$ cat config.mk
export PLATFORM = ihp-sg13g2
export DESIGN_NAME = decoder_scan_ctrl
export DESIGN_NICKNAME = d
export VERILOG_FILES = /design/src/rtl/decoder_scan_pkg.sv /design/src/rtl/decoder_scan_ctrl_dwell_counter.sv /design/src/rtl/decoder_scan_ctrl.sv
export SDC_FILE = /design/constraint.sdc
export NUM_CORES = 1
export LEC_CHECK = 0
export ABC_AREA = 0
export BUFFER_PORTS_ARGS = -buffer_cell sg13g2_buf_4
export CELL_PAD_IN_SITES_DETAIL_PLACEMENT = 1
export CELL_PAD_IN_SITES_GLOBAL_PLACEMENT = 2
export CORE_AREA = 18 18 81 84
export DETAILED_ROUTE_END_ITERATION = 12
export DIE_AREA = 0 0 99 102
export PLACE_DENSITY_LB_ADDON = 0.15
export SLEW_MARGIN = 5
export SYNTH_ARGS = -nofsm -noshare
export SYNTH_HDL_FRONTEND = slang
export SYNTH_HIERARCHICAL = 1
export SYNTH_SLANG_ARGS = --single-unit
$ cat constraint.sdc
create_clock -name clk -period 1.7 [get_ports clk]
set_clock_uncertainty 0.05 [all_clocks]
set_input_delay 0.255 -clock clk [delete_from_list [all_inputs] [get_ports clk]]
set_output_delay 0.255 -clock clk [all_outputs]
set_load 0.1 [all_outputs]
$ cat src/rtl/decoder_scan_pkg.sv
// Shared definitions for the decoder scan controller: FSM encoding and select width.
package decoder_scan_pkg;

    localparam int SEL_W = 3;
    localparam logic [SEL_W-1:0] SEL_LAST = SEL_W'(7);

    typedef enum logic [1:0] {
        IDLE   = 2'd0,
        SCAN   = 2'd1,
        FINISH = 2'd2
    } state_t;

endpackage

$ cat src/rtl/decoder_scan_ctrl_dwell_counter.sv
// Loadable down-counter with a zero flag; holds at zero rather than underflowing.
module dwell_counter #(
    parameter int W = 4
) (
    input  logic         clk,
    input  logic         rst,
    input  logic         load,
    input  logic         dec,
    input  logic [W-1:0] load_val,
    output logic [W-1:0] cnt,
    output logic         zero
);

    always_ff @(posedge clk or posedge rst) begin
        if (rst) begin
            cnt <= '0;
        end else if (load) begin
            cnt <= load_val;
        end else if (dec && (cnt != '0)) begin
            cnt <= cnt - W'(1);
        end
    end

    assign zero = (cnt == '0);

endmodule

$ cat src/rtl/decoder_scan_ctrl.sv
// Sweeps a 3-to-8 decoder select through 0..7, holding each value dwell+1 cycles,
// either once (with a done pulse) or continuously until stop.
module decoder_scan_ctrl
    import decoder_scan_pkg::*;
#(
    parameter int DWELL_W = 4
) (
    input  logic               clk,
    input  logic               rst,
    input  logic               start,
    input  logic               stop,
    input  logic               mode,
    input  logic [DWELL_W-1:0] dwell,
    output logic               a,
    output logic               b,
    output logic               c,
    output logic               en,
    output logic               busy,
    output logic               done,
    output logic [1:0]         dbg_state
);

    // Request semantics: start is a level request honoured only in IDLE when stop
    // is low; stop aborts from SCAN on the next edge and wins over start in IDLE.
    // mode and dwell are captured with start and ignored for the rest of the sweep.

    state_t               state, state_d;
    logic [SEL_W-1:0]     sel, sel_d;
    logic                 mode_q, mode_d;
    logic [DWELL_W-1:0]   dwell_q, dwell_d;
    logic                 en_d, busy_d, done_d;
    logic                 cnt_load, cnt_dec, cnt_zero;
    logic [DWELL_W-1:0]   cnt_load_val, cnt;

    dwell_counter #(.W(DWELL_W)) u_dwell_counter (
        .clk      (clk),
        .rst      (rst),
        .load     (cnt_load),
        .dec      (cnt_dec),
        .load_val (cnt_load_val),
        .cnt      (cnt),
        .zero     (cnt_zero)
    );

    always_comb begin
        state_d      = state;
        sel_d        = sel;
        mode_d       = mode_q;
        dwell_d      = dwell_q;
        cnt_load     = 1'b0;
        cnt_dec      = 1'b0;
        cnt_load_val = dwell_q;

        case (state)
            IDLE: begin
                sel_d = '0;
                if (start && !stop) begin
                    state_d      = SCAN;
                    mode_d       = mode;
                    dwell_d      = dwell;
                    cnt_load     = 1'b1;
                    cnt_load_val = dwell;
                end
            end
            SCAN: begin
                if (stop) begin
                    state_d = IDLE;
                    sel_d   = '0;
                end else if (cnt_zero) begin
                    if (sel != SEL_LAST) begin
                        sel_d    = sel + SEL_W'(1);
                        cnt_load = 1'b1;
                    end else if (mode_q) begin
                        sel_d    = '0;
                        cnt_load = 1'b1;
                    end else begin
                        state_d = FINISH;
                        sel_d   = '0;
                    end
                end else begin
                    cnt_dec = 1'b1;
                end
            end
            FINISH: begin
                state_d = IDLE;
                sel_d   = '0;
            end
            default: begin
                state_d = IDLE;
                sel_d   = '0;
            end
        endcase

        // Outputs are registered from the next state so they line up with it.
        en_d   = (state_d == SCAN);
        busy_d = (state_d == SCAN);
        done_d = (state_d == FINISH);
    end

    always_ff @(posedge clk or posedge rst) begin
        if (rst) begin
            state   <= IDLE;
            sel     <= '0;
            mode_q  <= 1'b0;
            dwell_q <= '0;
            en      <= 1'b0;
            busy    <= 1'b0;
            done    <= 1'b0;
        end else begin
            state   <= state_d;
            sel     <= sel_d;
            mode_q  <= mode_d;
            dwell_q <= dwell_d;
            en      <= en_d;
            busy    <= busy_d;
            done    <= done_d;
        end
    end

    assign {a, b, c} = sel;
    assign dbg_state = state;

endmodule

==> metrics.log, run 1 <==
INFO  metric status = completed
INFO  metric initial_utilization = 30.8%
INFO  metric post_route_fraction_of_the_period_consumed_by_the_critical_path = between 80% and 90%
INFO  metric postSynthAreaPerCell = approximately 18 um^2
INFO  metric setup_viol_count_final = 0
INFO  metric cp_data_required_time = between 1500 and 2000 ps
INFO  metric finish.net_count = 96
INFO  metric design.die.area = between 0.01 and 0.015 mm^2
INFO  metric route.antenna.remaining_nets = 0
INFO  metric place.detailed.hpwl = 1.77 mm
INFO  metric fp.dieW = approximately 100 um
INFO  metric cap_violations = 0
INFO  metric cell_at_the_root_of_the_clock_tree = buf_2
INFO  metric well_tap_count = 0
INFO  metric worstHoldEndpoint = mode_q$_DFFE_PP0P_
INFO  metric internal_power = approximately 0.65 mW
INFO  metric share_of_total_power_in_the_clock_network = between 10% and 20%
INFO  metric cts_hold_buffers = 0
INFO  metric syn-instance-count = 67
INFO  metric grt_antenna_before_repair = 0
INFO  metric mappedNetlistNets = 76
INFO  metric number_of_design_rule_violations_left_by_the_first_detailed_router_iteration = 17
INFO  metric worstHoldPathType = in2reg
INFO  metric yosysSeqAreaShare = a little under three fifths
INFO  metric report.final.hold_viol_count = 0
INFO  metric p_comb_share = between 20% and 30%
INFO  metric yosys.cell_types.count = 24
INFO  metric core_area = ~0.004 mm^2
INFO  metric fp-row-count = 17
INFO  metric num_antenna_cells = 0
INFO  metric timing.final.max_slew_violations = 0
INFO  metric via_per_inst = roughly 5.9
INFO  metric hp-start = mode
INFO  metric setup-tns-final = 0 ps
INFO  metric placement.io_buffers = 16
INFO  metric cts_buf_count = 3
INFO  metric ir_worst_vdd = 1.89 mV
INFO  metric postCtsSetupBuffers = 0
INFO  metric number_of_instances_in_the_placed_design = 82
INFO  metric worstRegToRegCells = 8
INFO  metric tritoncts_clock_tree = done
INFO  metric stdcell_count = 85
INFO  metric worstPathMaxFanout = 6
INFO  metric worst_r2r_dst = u_dwell_counter/cnt[3]$_DFFE_PP0P_
INFO  metric reported_leakage_power = 157 nW
INFO  metric layout_commonest_cell = buf_4
INFO  metric holdPathStages = 2
INFO  metric cts.sink_count = 14
INFO  metric max_freq = between 600 and 700 MHz
INFO  metric rsz0062_at_grt = false
INFO  metric gp_routability_congestion = roughly 0.46
INFO  metric die_h = roughly 100 um
INFO  metric p_switching = between 0.15 and 0.2 mW
INFO  metric ctsHtreeMaxLevel = 1
INFO  metric post_cts_resize_count = 0
INFO  metric worst_skew_pair_later_pin_latency = 170 ps
INFO  metric syn2layout_area_growth = 19.9%
INFO  metric share_of_cells_above_drive_strength_1 = between 20% and 30%
INFO  metric critical_path.startpoint = u_dwell_counter/cnt[1]$_DFFE_PP0P_
INFO  metric tightestPinTransition = roughly 180 ps
INFO  metric maxSlewHeadroom = around 93%
INFO  metric design.portCount = 17
INFO  metric grt_pass1_vias = 574
INFO  metric number_of_max_fanout_violations_in_the_final_report = 0
INFO  metric worst_setup_path_class = reg2reg
INFO  metric totalWireLength = roughly 2.2 mm
INFO  metric seq_power_share = between 60% and 70%
INFO  metric grt_overflow_total = 0
INFO  metric post-route-min-period = 1460 ps
INFO  metric grt_pass1_wl = approximately 3.7 mm
INFO  metric via_count = 500
INFO  metric routed_length_per_placed_instance = around 26 um
INFO  metric ff2ff_setup_slack = roughly 240 ps
INFO  metric cp-start-kind = flop
INFO  metric grt_util_all_layers = under 10%
INFO  metric netlist_area = ~0.0012 mm^2
INFO  metric synth-seq-cells = 14
INFO  metric timing.critical_path.to_type = flop
INFO  metric power_per_cell_area = around 570 mW/mm^2
INFO  metric route.detailed.drc = 0
INFO  metric critical_register_to_register_path_startpoint = u_dwell_counter/cnt[1]$_DFFE_PP0P_
INFO  metric synthesis.yosys.warnings = 4
INFO  metric most-common-layout-cells = 16 x buf_4, 14 x dfrbpq_1, 6 x nand2_1
INFO  metric critical_path_arrival = 1480 ps
INFO  metric cts.path.max_buffers = 2
INFO  metric switching_share = between 20% and 30%
INFO  metric grt_max_degree = 8
INFO  metric first_pass_iters = 4
INFO  metric clk_pin_slew = ~80 ps
==> power groups by stage <==
| stage | Clock (mW) | Combinational [mW] | Sequential (mW) |
|---|---|---|---|
| after floorplan | 0 | 0.126 | 0.579 |
| after global placement | 0 | 0.182 | 0.578 |
| after detailed placement | 0 | 0.181 | 0.577 |
| after CTS | 0.105 | 0.182 | 0.567 |
| after global routing | 0.116 | 0.200 | 0.574 |
| final | 0.100 | 0.179 | 0.567 |
==> Yosys cell counts <==
cell	instances	area (um^2)
and2_1	1	9.07
and3_1	1	12.7
and4_1	1	14.5
xnor2_1	1	14.5
nor2_2	1	10.9
dfrbpq_1	14	686
nand3_1	2	18.1
nand3b_1	2	25.4
nor2b_1	3	27.2
o21ai_1	5	45.4
nor2_1	4	29.0
nor3_1	1	9.07
buf_1	3	21.8
nand2b_2	1	14.5
a21oi_1	2	18.1
xor2_1	2	29.0
inv_1	5	27.2
or4_1	2	29.0
nand2_1	6	43.5
mux2_1	5	90.7
nand2b_1	2	18.1
a22oi_1	1	10.8
buf_4	1	14.5
a21oi_2	1	14.5
==> through the flow <==
step	util [%]	power, mW	hold WS (ps)	setup slack, ps	cell area, um^2
after floorplan	-	0.706	237	313	1230
after global placement	36.2	0.760	257	255	1450
after detailed placement	36.2	0.757	257	246	1450
after CTS	36.9	0.854	210	223	1480
after global routing	36.9	0.890	195	53.5	1480
final	36.9	0.846	216	237	1480
==> sequential cells by signal, indices dropped and copies added (netlist names) <==
register,flops
dbg_state,2
dwell_q,4
mode_q,1
sel,3
u_dwell_counter/cnt,4
==> worst max-delay path: stages, from the launching register on <==
cell      delay, ps
dfrbpq_1        230
or4_1           250
inv_1           120
and2_1          150
nand2_1          60
o21ai_1         160
buf_1           170
nand2b_1        100
o21ai_1          50
==> cells by family (layout without fill, tap and decap cells) <==
kind of cell | count (synthesis) | in the layout | synth area share [%]
DFF | 14 | 14 | 55.6
AOI/OAI and AO/OA | 9 | 9 | 7.20
and+or+nand+nor | 27 | 27 | 21.2
muxes | 5 | 5 | 7.35
buffers and inverters | 9 | 27 | 5.15
xor gates and xnor gates | 3 | 3 | 3.53
==> worst max-delay path by stage <==
stage | end | slack (ps) | cells after the start
2_1_floorplan | u_dwell_counter/cnt[2]$_DFFE_PP0P_ | 310 | 5
3_3_place_gp | u_dwell_counter/cnt[1]$_DFFE_PP0P_ | 250 | 8
3_5_place_dp | u_dwell_counter/cnt[3]$_DFFE_PP0P_ | 250 | 8
4_1_cts | u_dwell_counter/cnt[1]$_DFFE_PP0P_ | 220 | 8
5_1_grt | u_dwell_counter/cnt[1]$_DFFE_PP0P_ | 50 | 8
6_report | u_dwell_counter/cnt[3]$_DFFE_PP0P_ | 240 | 8
==> routing by layer <==
metal,vias to the layer above,wire length [um],share of wire [%],global-route usage (%)
Metal1,271,-,-,-
Metal2,229,1200,55,8.70
Metal3,0,971,45,5.35
Metal4,0,0,0,0
Metal5,-,0,0,0
==> cell type report <==
cell class | instances | area, um^2
multi-input combinational | 44 | 484
fill | 285 | 2530
inverter | 5 | 27.2
clock buffer | 3 | 27.2
timing repair buffer | 19 | 254
sequential | 14 | 686
Power figures use the tool's default switching activity.
==> run 2: changes to the inputs <==
Settings changed: PLACE_DENSITY set to 0.69, PLACE_DENSITY_LB_ADDON 0.15 to not set.
==> run 2 against run 1 <==
Compared with the run above: wire length shrank 3.6%; critical path type unchanged; flip-flop and latch count stayed put; power is essentially flat; utilization did not move; largest cell class unchanged; clock power hardly changed; worst hold slack got worse by 6.0 ps.
==> metrics.log, run 2 (synthesis gave the netlist of run 1 again) <==
INFO  metric status = completed
INFO  metric tightestPinTransition = 257 ps (+76.9 ps)
INFO  metric syn2layout_area_growth = 19.9% (unchanged)
INFO  metric num_antenna_cells = 0 (unchanged)
INFO  metric postCtsSetupBuffers = 0 (unchanged)
INFO  metric cts_buf_count = 3 (unchanged)
INFO  metric fp.dieW = 99 um (unchanged)
INFO  metric core_area = 0.00401 mm^2 (unchanged)
INFO  metric initial_utilization = 30.8% (unchanged)
INFO  metric ctsHtreeMaxLevel = 1 (unchanged)
INFO  metric number_of_design_rule_violations_left_by_the_first_detailed_router_iteration = 23 (+6)
INFO  metric design.die.area = 0.0101 mm^2 (unchanged)
INFO  metric grt_util_all_layers = 3.08% (-0.35 points)
INFO  metric grt_max_degree = 9 (+1)
INFO  metric worst_setup_path_class = reg2reg
INFO  metric tritoncts_clock_tree = done
INFO  metric p_comb_share = 21.0% (about the same)
INFO  metric power_per_cell_area = 572 mW/mm^2 (about the same)
INFO  metric place.detailed.hpwl = 1.72 mm (-2.9%)
INFO  metric post_cts_resize_count = 0 (unchanged)
INFO  metric setup_viol_count_final = 0 (unchanged)
INFO  metric post-route-min-period = 1510 ps (+48.1 ps)
INFO  metric gp_routability_congestion = 0.436 (-5.1%)
INFO  metric via_per_inst = 5.74 (-2.4%)
INFO  metric p_switching = 0.193 mW (+0.58%)
INFO  metric worst_skew_pair_later_pin_latency = 180 ps (about the same)
INFO  metric report.final.hold_viol_count = 0 (unchanged)
INFO  metric switching_share = 22.8% (+0.11 points)
INFO  metric cell_at_the_root_of_the_clock_tree = buf_2
INFO  metric layout_top_registers = dwell_q: 4 flops, u_dwell_counter/cnt: 4 flops, sel: 3 flops
INFO  metric cts_hold_buffers = 0 (unchanged)
INFO  metric maxSlewHeadroom = 89.8% (-3.1 points)
INFO  metric share_of_total_power_in_the_clock_network = 12.2% (+0.4 points)
INFO  metric post-route-cell-area = 0.00148 mm^2 (unchanged)
INFO  metric timing.final.max_slew_violations = 0 (unchanged)
INFO  metric routed_length_per_placed_instance = 24.6 um (-3.6%)
INFO  metric grt_overflow_total = 0 (unchanged)
INFO  metric totalWireLength = 2.09 mm (-3.6%)
INFO  metric timing.hold.ws = 211 ps (-5.96 ps)
INFO  metric worstPathMaxFanout = 6 (unchanged)
INFO  metric worst_setup_timing_slack_at_the_placement_stage = 191 ps (-54.5 ps)
INFO  metric ir_worst_vdd = 4.42 mV (+130%)
INFO  metric grt_pass1_wl = 3.33 mm (-9.1%)
INFO  metric grt_antenna_before_repair = 0 (unchanged)
INFO  metric layout_commonest_cell = buf_4
INFO  metric well_tap_count = 0 (unchanged)
INFO  metric timing.final.ws_setup = 189 ps (-48.1 ps)
INFO  metric fillerInstances = 285 (unchanged)
INFO  metric share_of_cells_above_drive_strength_1 = 25.9% (unchanged)
INFO  metric timing.critical_path.to_type = flop
INFO  metric rsz0062_at_grt = false
INFO  metric worstHoldPathType = in2reg
INFO  metric finish.net_count = 96 (unchanged)
INFO  metric route.detailed.drc = 0 (unchanged)
INFO  metric cp_data_required_time = 1710 ps (about the same)
INFO  metric grt_pass1_vias = 547 (-4.7%)
INFO  metric die_h = 102 um (unchanged)
INFO  metric clk_pin_slew = 80 ps (about the same)
INFO  metric max_freq = 662 MHz (-3.2%)
INFO  metric post_route_fraction_of_the_period_consumed_by_the_critical_path = 88.9% (+2.8 points)
INFO  metric number_of_max_fanout_violations_in_the_final_report = 0 (unchanged)
INFO  metric internal_power = 0.653 mW (about the same)
INFO  metric placement.io_buffers = 16 (unchanged)
INFO  metric design.portCount = 17 (unchanged)
INFO  metric first_pass_iters = 4 (unchanged)
INFO  metric seq_power_share = 66.8% (-0.2 points)
INFO  metric cts.sink_count = 14 (unchanged)
INFO  metric placed_area = 0.00145 mm^2 (unchanged)
INFO  metric cp-start-kind = flop
INFO  metric most-common-layout-cells = 16 x buf_4, 14 x dfrbpq_1, 6 x nand2_1
INFO  metric fp-row-count = 17 (unchanged)
INFO  metric critical_path_arrival = 1520 ps (+40 ps)
INFO  metric cap_violations = 0 (unchanged)
INFO  metric setup-tns-final = 0 ps (unchanged)
INFO  metric route.antenna.remaining_nets = 0 (unchanged)
INFO  metric reported_leakage_power = 157 nW (unchanged)
INFO  metric via_count = 488 (-2.4%)
INFO  metric cts.path.max_buffers = 2 (unchanged)
==> run 2: cell counts in the layout (fill, tap and decap cells not counted) <==
Identical to the previous run, type by type.
==> run 2: final cells by class <==
cell class / instances / area [um^2] / area share, %
inverter: 5 / 27.2 / 1.84
multi-input combinational: 44 / 484 / 32.8
clock buffer: 3 / 27.2 / 1.84
timing repair buffer: 19 / 254 / 17.2
sequential: 14 / 686 / 46.4
==> run 2: final timing paths <==
| path | startpoint | endpoint | slack, ps | cells past startpoint |
|---|---|---|---|---|
| max | u_dwell_counter/cnt[1]$_DFFE_PP0P_ | u_dwell_counter/cnt[3]$_DFFE_PP0P_ | 190 | 8 |
| min | mode | mode_q$_DFFE_PP0P_ | 210 | 2 |
| max reg2reg | u_dwell_counter/cnt[1]$_DFFE_PP0P_ | u_dwell_counter/cnt[3]$_DFFE_PP0P_ | 190 | 8 |
| min reg2reg | mode_q$_DFFE_PP0P_ | mode_q$_DFFE_PP0P_ | 280 | 1 |
| max in group asynchronous | rst | dwell_q[1]$_DFF_PP0_ | 1030 | 3 |
| min in group asynchronous | rst | dwell_q[2]$_DFF_PP0_ | 270 | 2 |
==> run 2: power groups by stage <==
stage	registers, mW	clock network (mW)	logic, mW
global route	0.569	0.122	0.198
detailed placement	0.575	0	0.181
floorplan	0.579	0	0.126
finish	0.565	0.103	0.178
global placement	0.573	0	0.179
CTS	0.565	0.105	0.182
==> run 2: per-layer routing <==
metal,global-route usage (%),wire (um)
Metal3,4.61,868
Metal4,0,3
Metal2,8.04,1220
Metal5,0,0
==> run 2: worst max-delay path: stages, from the launching register on <==
cell      delay, ps
dfrbpq_1        240
or4_1           260
inv_1           110
and2_1          140
nand2_1          60
o21ai_1         230
buf_1           170
nand2b_1         90
o21ai_1          60
==> run 2: stage by stage <==
stage                     utilization (%)  total power [mW]  instances
final                                36.9             0.846         85
after global routing                 36.9             0.890         85
after CTS                            36.9             0.852         85
after detailed placement             36.2             0.756         82
after global placement               36.2             0.752         82
after floorplan                         -             0.706         67
==> run 3: changes to the inputs <==
Settings changed: PLACE_DENSITY 0.69 to not set, PLACE_DENSITY_LB_ADDON set to 0.05.
==> run 3 against run 2 <==
Compared with the run above: worst hold slack better by 17 ps; critical path depth up 1; sequential share of layout area down 0.51 points; critical path type unchanged; combinational power about the same; utilization up 0.41 points; clock-buffer cell count unchanged; largest power group unchanged; fmax up 8.7%; critical endpoint unchanged; non-clock buffer count up 2; first-iteration DRC count down 35%.
==> metrics.log, run 3 (synthesis gave the netlist of run 1 again) <==
INFO  metric power_per_cell_area = 564 mW/mm^2 (-1.4%)
INFO  metric grt_overflow_total = 0 (unchanged)
INFO  metric worstHoldPathType = in2reg
INFO  metric share_of_cells_above_drive_strength_1 = 26.4% (+0.55 points)
INFO  metric number_of_max_fanout_violations_in_the_final_report = 0 (unchanged)
INFO  metric crit_chain = or4_1 -> inv_1 -> and2_1 -> nand2_1 -> o21ai_1 -> buf_2 -> buf_1 -> nand2_1 -> o21ai_1
INFO  metric power.total = 0.844 mW (-0.31%)
INFO  metric route.antenna.remaining_nets = 0 (unchanged)
INFO  metric finish.net_count = 98 (+2.1%)
INFO  metric ff2ff_setup_slack = 310 ps (+120 ps)
INFO  metric routed_length_per_placed_instance = 24.4 um (-0.62%)
INFO  metric tritoncts_clock_tree = done
INFO  metric well_tap_count = 0 (unchanged)
INFO  metric cp-start-kind = flop
INFO  metric cp_data_required_time = 1700 ps (about the same)
INFO  metric post-route-min-period = 1390 ps (-121 ps)
INFO  metric worst_setup_timing_slack_at_the_placement_stage = 163 ps (-28.5 ps)
INFO  metric via_count = 486 (-0.41%)
INFO  metric critical_path.slowest_cell = or4_1
INFO  metric setup-tns-final = 0 ps (unchanged)
INFO  metric fp.dieW = 99 um (unchanged)
INFO  metric critical_register_to_register_path_startpoint = u_dwell_counter/cnt[1]$_DFFE_PP0P_
INFO  metric cts_buf_count = 3 (unchanged)
INFO  metric fp-row-count = 17 (unchanged)
INFO  metric post-route-cell-area = 0.00150 mm^2 (+1.1%)
INFO  metric holdPathStages = 2 (unchanged)
INFO  metric cts.sink_count = 14 (unchanged)
INFO  metric reported_leakage_power = 159 nW (+1.4%)
INFO  metric post_route_fraction_of_the_period_consumed_by_the_critical_path = 81.8% (-7.1 points)
INFO  metric timing.critical_path.to_type = flop
INFO  metric max_freq = 719 MHz (+8.7%)
INFO  metric design.portCount = 17 (unchanged)
INFO  metric grt_pass1_wl = 3.48 mm (+4.8%)
INFO  metric placement.io_buffers = 16 (unchanged)
INFO  metric number_of_design_rule_violations_left_by_the_first_detailed_router_iteration = 15 (-35%)
INFO  metric worstRegToRegCells = 9 (+1)
INFO  metric grt_pass1_vias = 565 (+3.3%)
INFO  metric grt_max_degree = 9 (unchanged)
INFO  metric most-common-layout-cells = 16 x buf_4, 14 x dfrbpq_1, 6 x nand2_1
INFO  metric rsz0062_at_grt = false
INFO  metric first_pass_iters = 2 (-2)
INFO  metric worstSetupPathDepth = 9 (+1)
INFO  metric route.detailed.drc = 0 (unchanged)
INFO  metric totalWireLength = 2.13 mm (+1.7%)
INFO  metric timing.final.ws_setup = 309 ps (+121 ps)
INFO  metric grt_antenna_before_repair = 0 (unchanged)
INFO  metric place.detailed.hpwl = 1.74 mm (+1.7%)
INFO  metric crit_path_buf_inv_count = 3 (+1)
INFO  metric layout_top_registers = dwell_q: 4 flops, u_dwell_counter/cnt: 4 flops, sel: 3 flops
INFO  metric design.die.area = 0.0101 mm^2 (unchanged)
INFO  metric worstPathMaxFanout = 8 (+2)
INFO  metric timing.hold.ws = 227 ps (+16.6 ps)
INFO  metric num_antenna_cells = 0 (unchanged)
INFO  metric worst_setup_path_class = reg2reg
INFO  metric placed_area = 0.00145 mm^2 (unchanged)
INFO  metric critical_path.max_stage_delay = 260 ps (about the same)
INFO  metric status = completed
INFO  metric critical_path_arrival = 1390 ps (-130 ps)
INFO  metric post_cts_resize_count = 0 (unchanged)
INFO  metric timing.final.max_slew_violations = 0 (unchanged)
INFO  metric layout_commonest_cell = buf_4
INFO  metric setup_viol_count_final = 0 (unchanged)
INFO  metric core_area = 0.00401 mm^2 (unchanged)
INFO  metric die_h = 102 um (unchanged)
INFO  metric worst_skew_pair_later_pin_latency = 170 ps (about the same)
INFO  metric ir_worst_vdd = 2.64 mV (-40%)
INFO  metric tightestPinTransition = 224 ps (-32.5 ps)
INFO  metric gp_routability_congestion = 0.454 (+4.2%)
INFO  metric report.final.hold_viol_count = 0 (unchanged)
INFO  metric critical_path.startpoint = u_dwell_counter/cnt[1]$_DFFE_PP0P_
INFO  metric fillerInstances = 276 (-3.2%)
INFO  metric timing.critical_path.max_delay_family = simple AND/OR/NAND/NOR gates
INFO  metric clk_pin_slew = 70 ps (about the same)
INFO  metric maxSlewHeadroom = 91.1% (+1.3 points)
INFO  metric initial_utilization = 30.8% (unchanged)
INFO  metric cap_violations = 0 (unchanged)
INFO  metric via_per_inst = 5.59 (-2.7%)
INFO  metric cts.path.max_buffers = 2 (unchanged)
INFO  metric hp-start = mode
INFO  metric cell_at_the_root_of_the_clock_tree = buf_2
INFO  metric syn2layout_area_growth = 21.2%
INFO  metric ctsHtreeMaxLevel = 1 (unchanged)
INFO  metric grt_util_all_layers = 3.24% (+0.17 points)
==> run 3: changes by cell type in the layout (fill, tap and decap cells not counted) <==
cell / change
buf_1: +1
buf_2: +1
==> run 3: repair_timing <==
| item | CTS | global route |
|---|---|---|
| setup endpoints to repair | 0 | 1 |
| hold buffers | 0 | 0 |
| setup buffers | 0 | 2 |
==> run 3: layout make-up <==
type                            count  area (um^2)  area share (%)
Inverter                            5         27.2            1.82
Timing Repair Buffer               21          270            18.1
Sequential cell                    14          686            45.9
Clock buffer                        3         27.2            1.82
Multi-Input combinational cell     44          484            32.4
==> run 3: path summary, 6_finish.rpt <==
kind / endpoint
hold / removal: mode_q$_DFFE_PP0P_
max in group asynchronous: dbg_state[1]$_DFF_PP0_
setup / recovery: u_dwell_counter/cnt[3]$_DFFE_PP0P_
setup reg to reg: u_dwell_counter/cnt[3]$_DFFE_PP0P_
hold reg to reg: mode_q$_DFFE_PP0P_
min in group asynchronous: dwell_q[2]$_DFF_PP0_
==> run 3: report_power, final <==
group	internal [mW]	switching, mW
clock	0.0355	0.0585
sequential	0.533	0.0359
combinational	0.0881	0.0931
total	0.656	0.187
==> run 3: worst reg2reg max path, stage delays in order, from the launching register on <==
cell and delay [ps]:
dfrbpq_1 230, or4_1 260, inv_1 110, and2_1 140, nand2_1 60, o21ai_1 100, buf_2 140, buf_1 100
nand2_1 50, o21ai_1 40
==> run 3: metal layers <==
metal   vias up  wire [um]  GRT usage [%]
Metal5        -          0              0
Metal4        0          0              0
Metal3        0        948           5.05
Metal2      209       1180           8.23
Metal1      277          -              -
==> run 3: stage by stage <==
stage / instances / util [%]
5_1_grt: 87 / 37.3
3_5_place_dp: 82 / 36.2
3_3_place_gp: 82 / 36.2
2_1_floorplan: 67 / -
4_1_cts: 85 / 36.9
6_report: 87 / 37.3
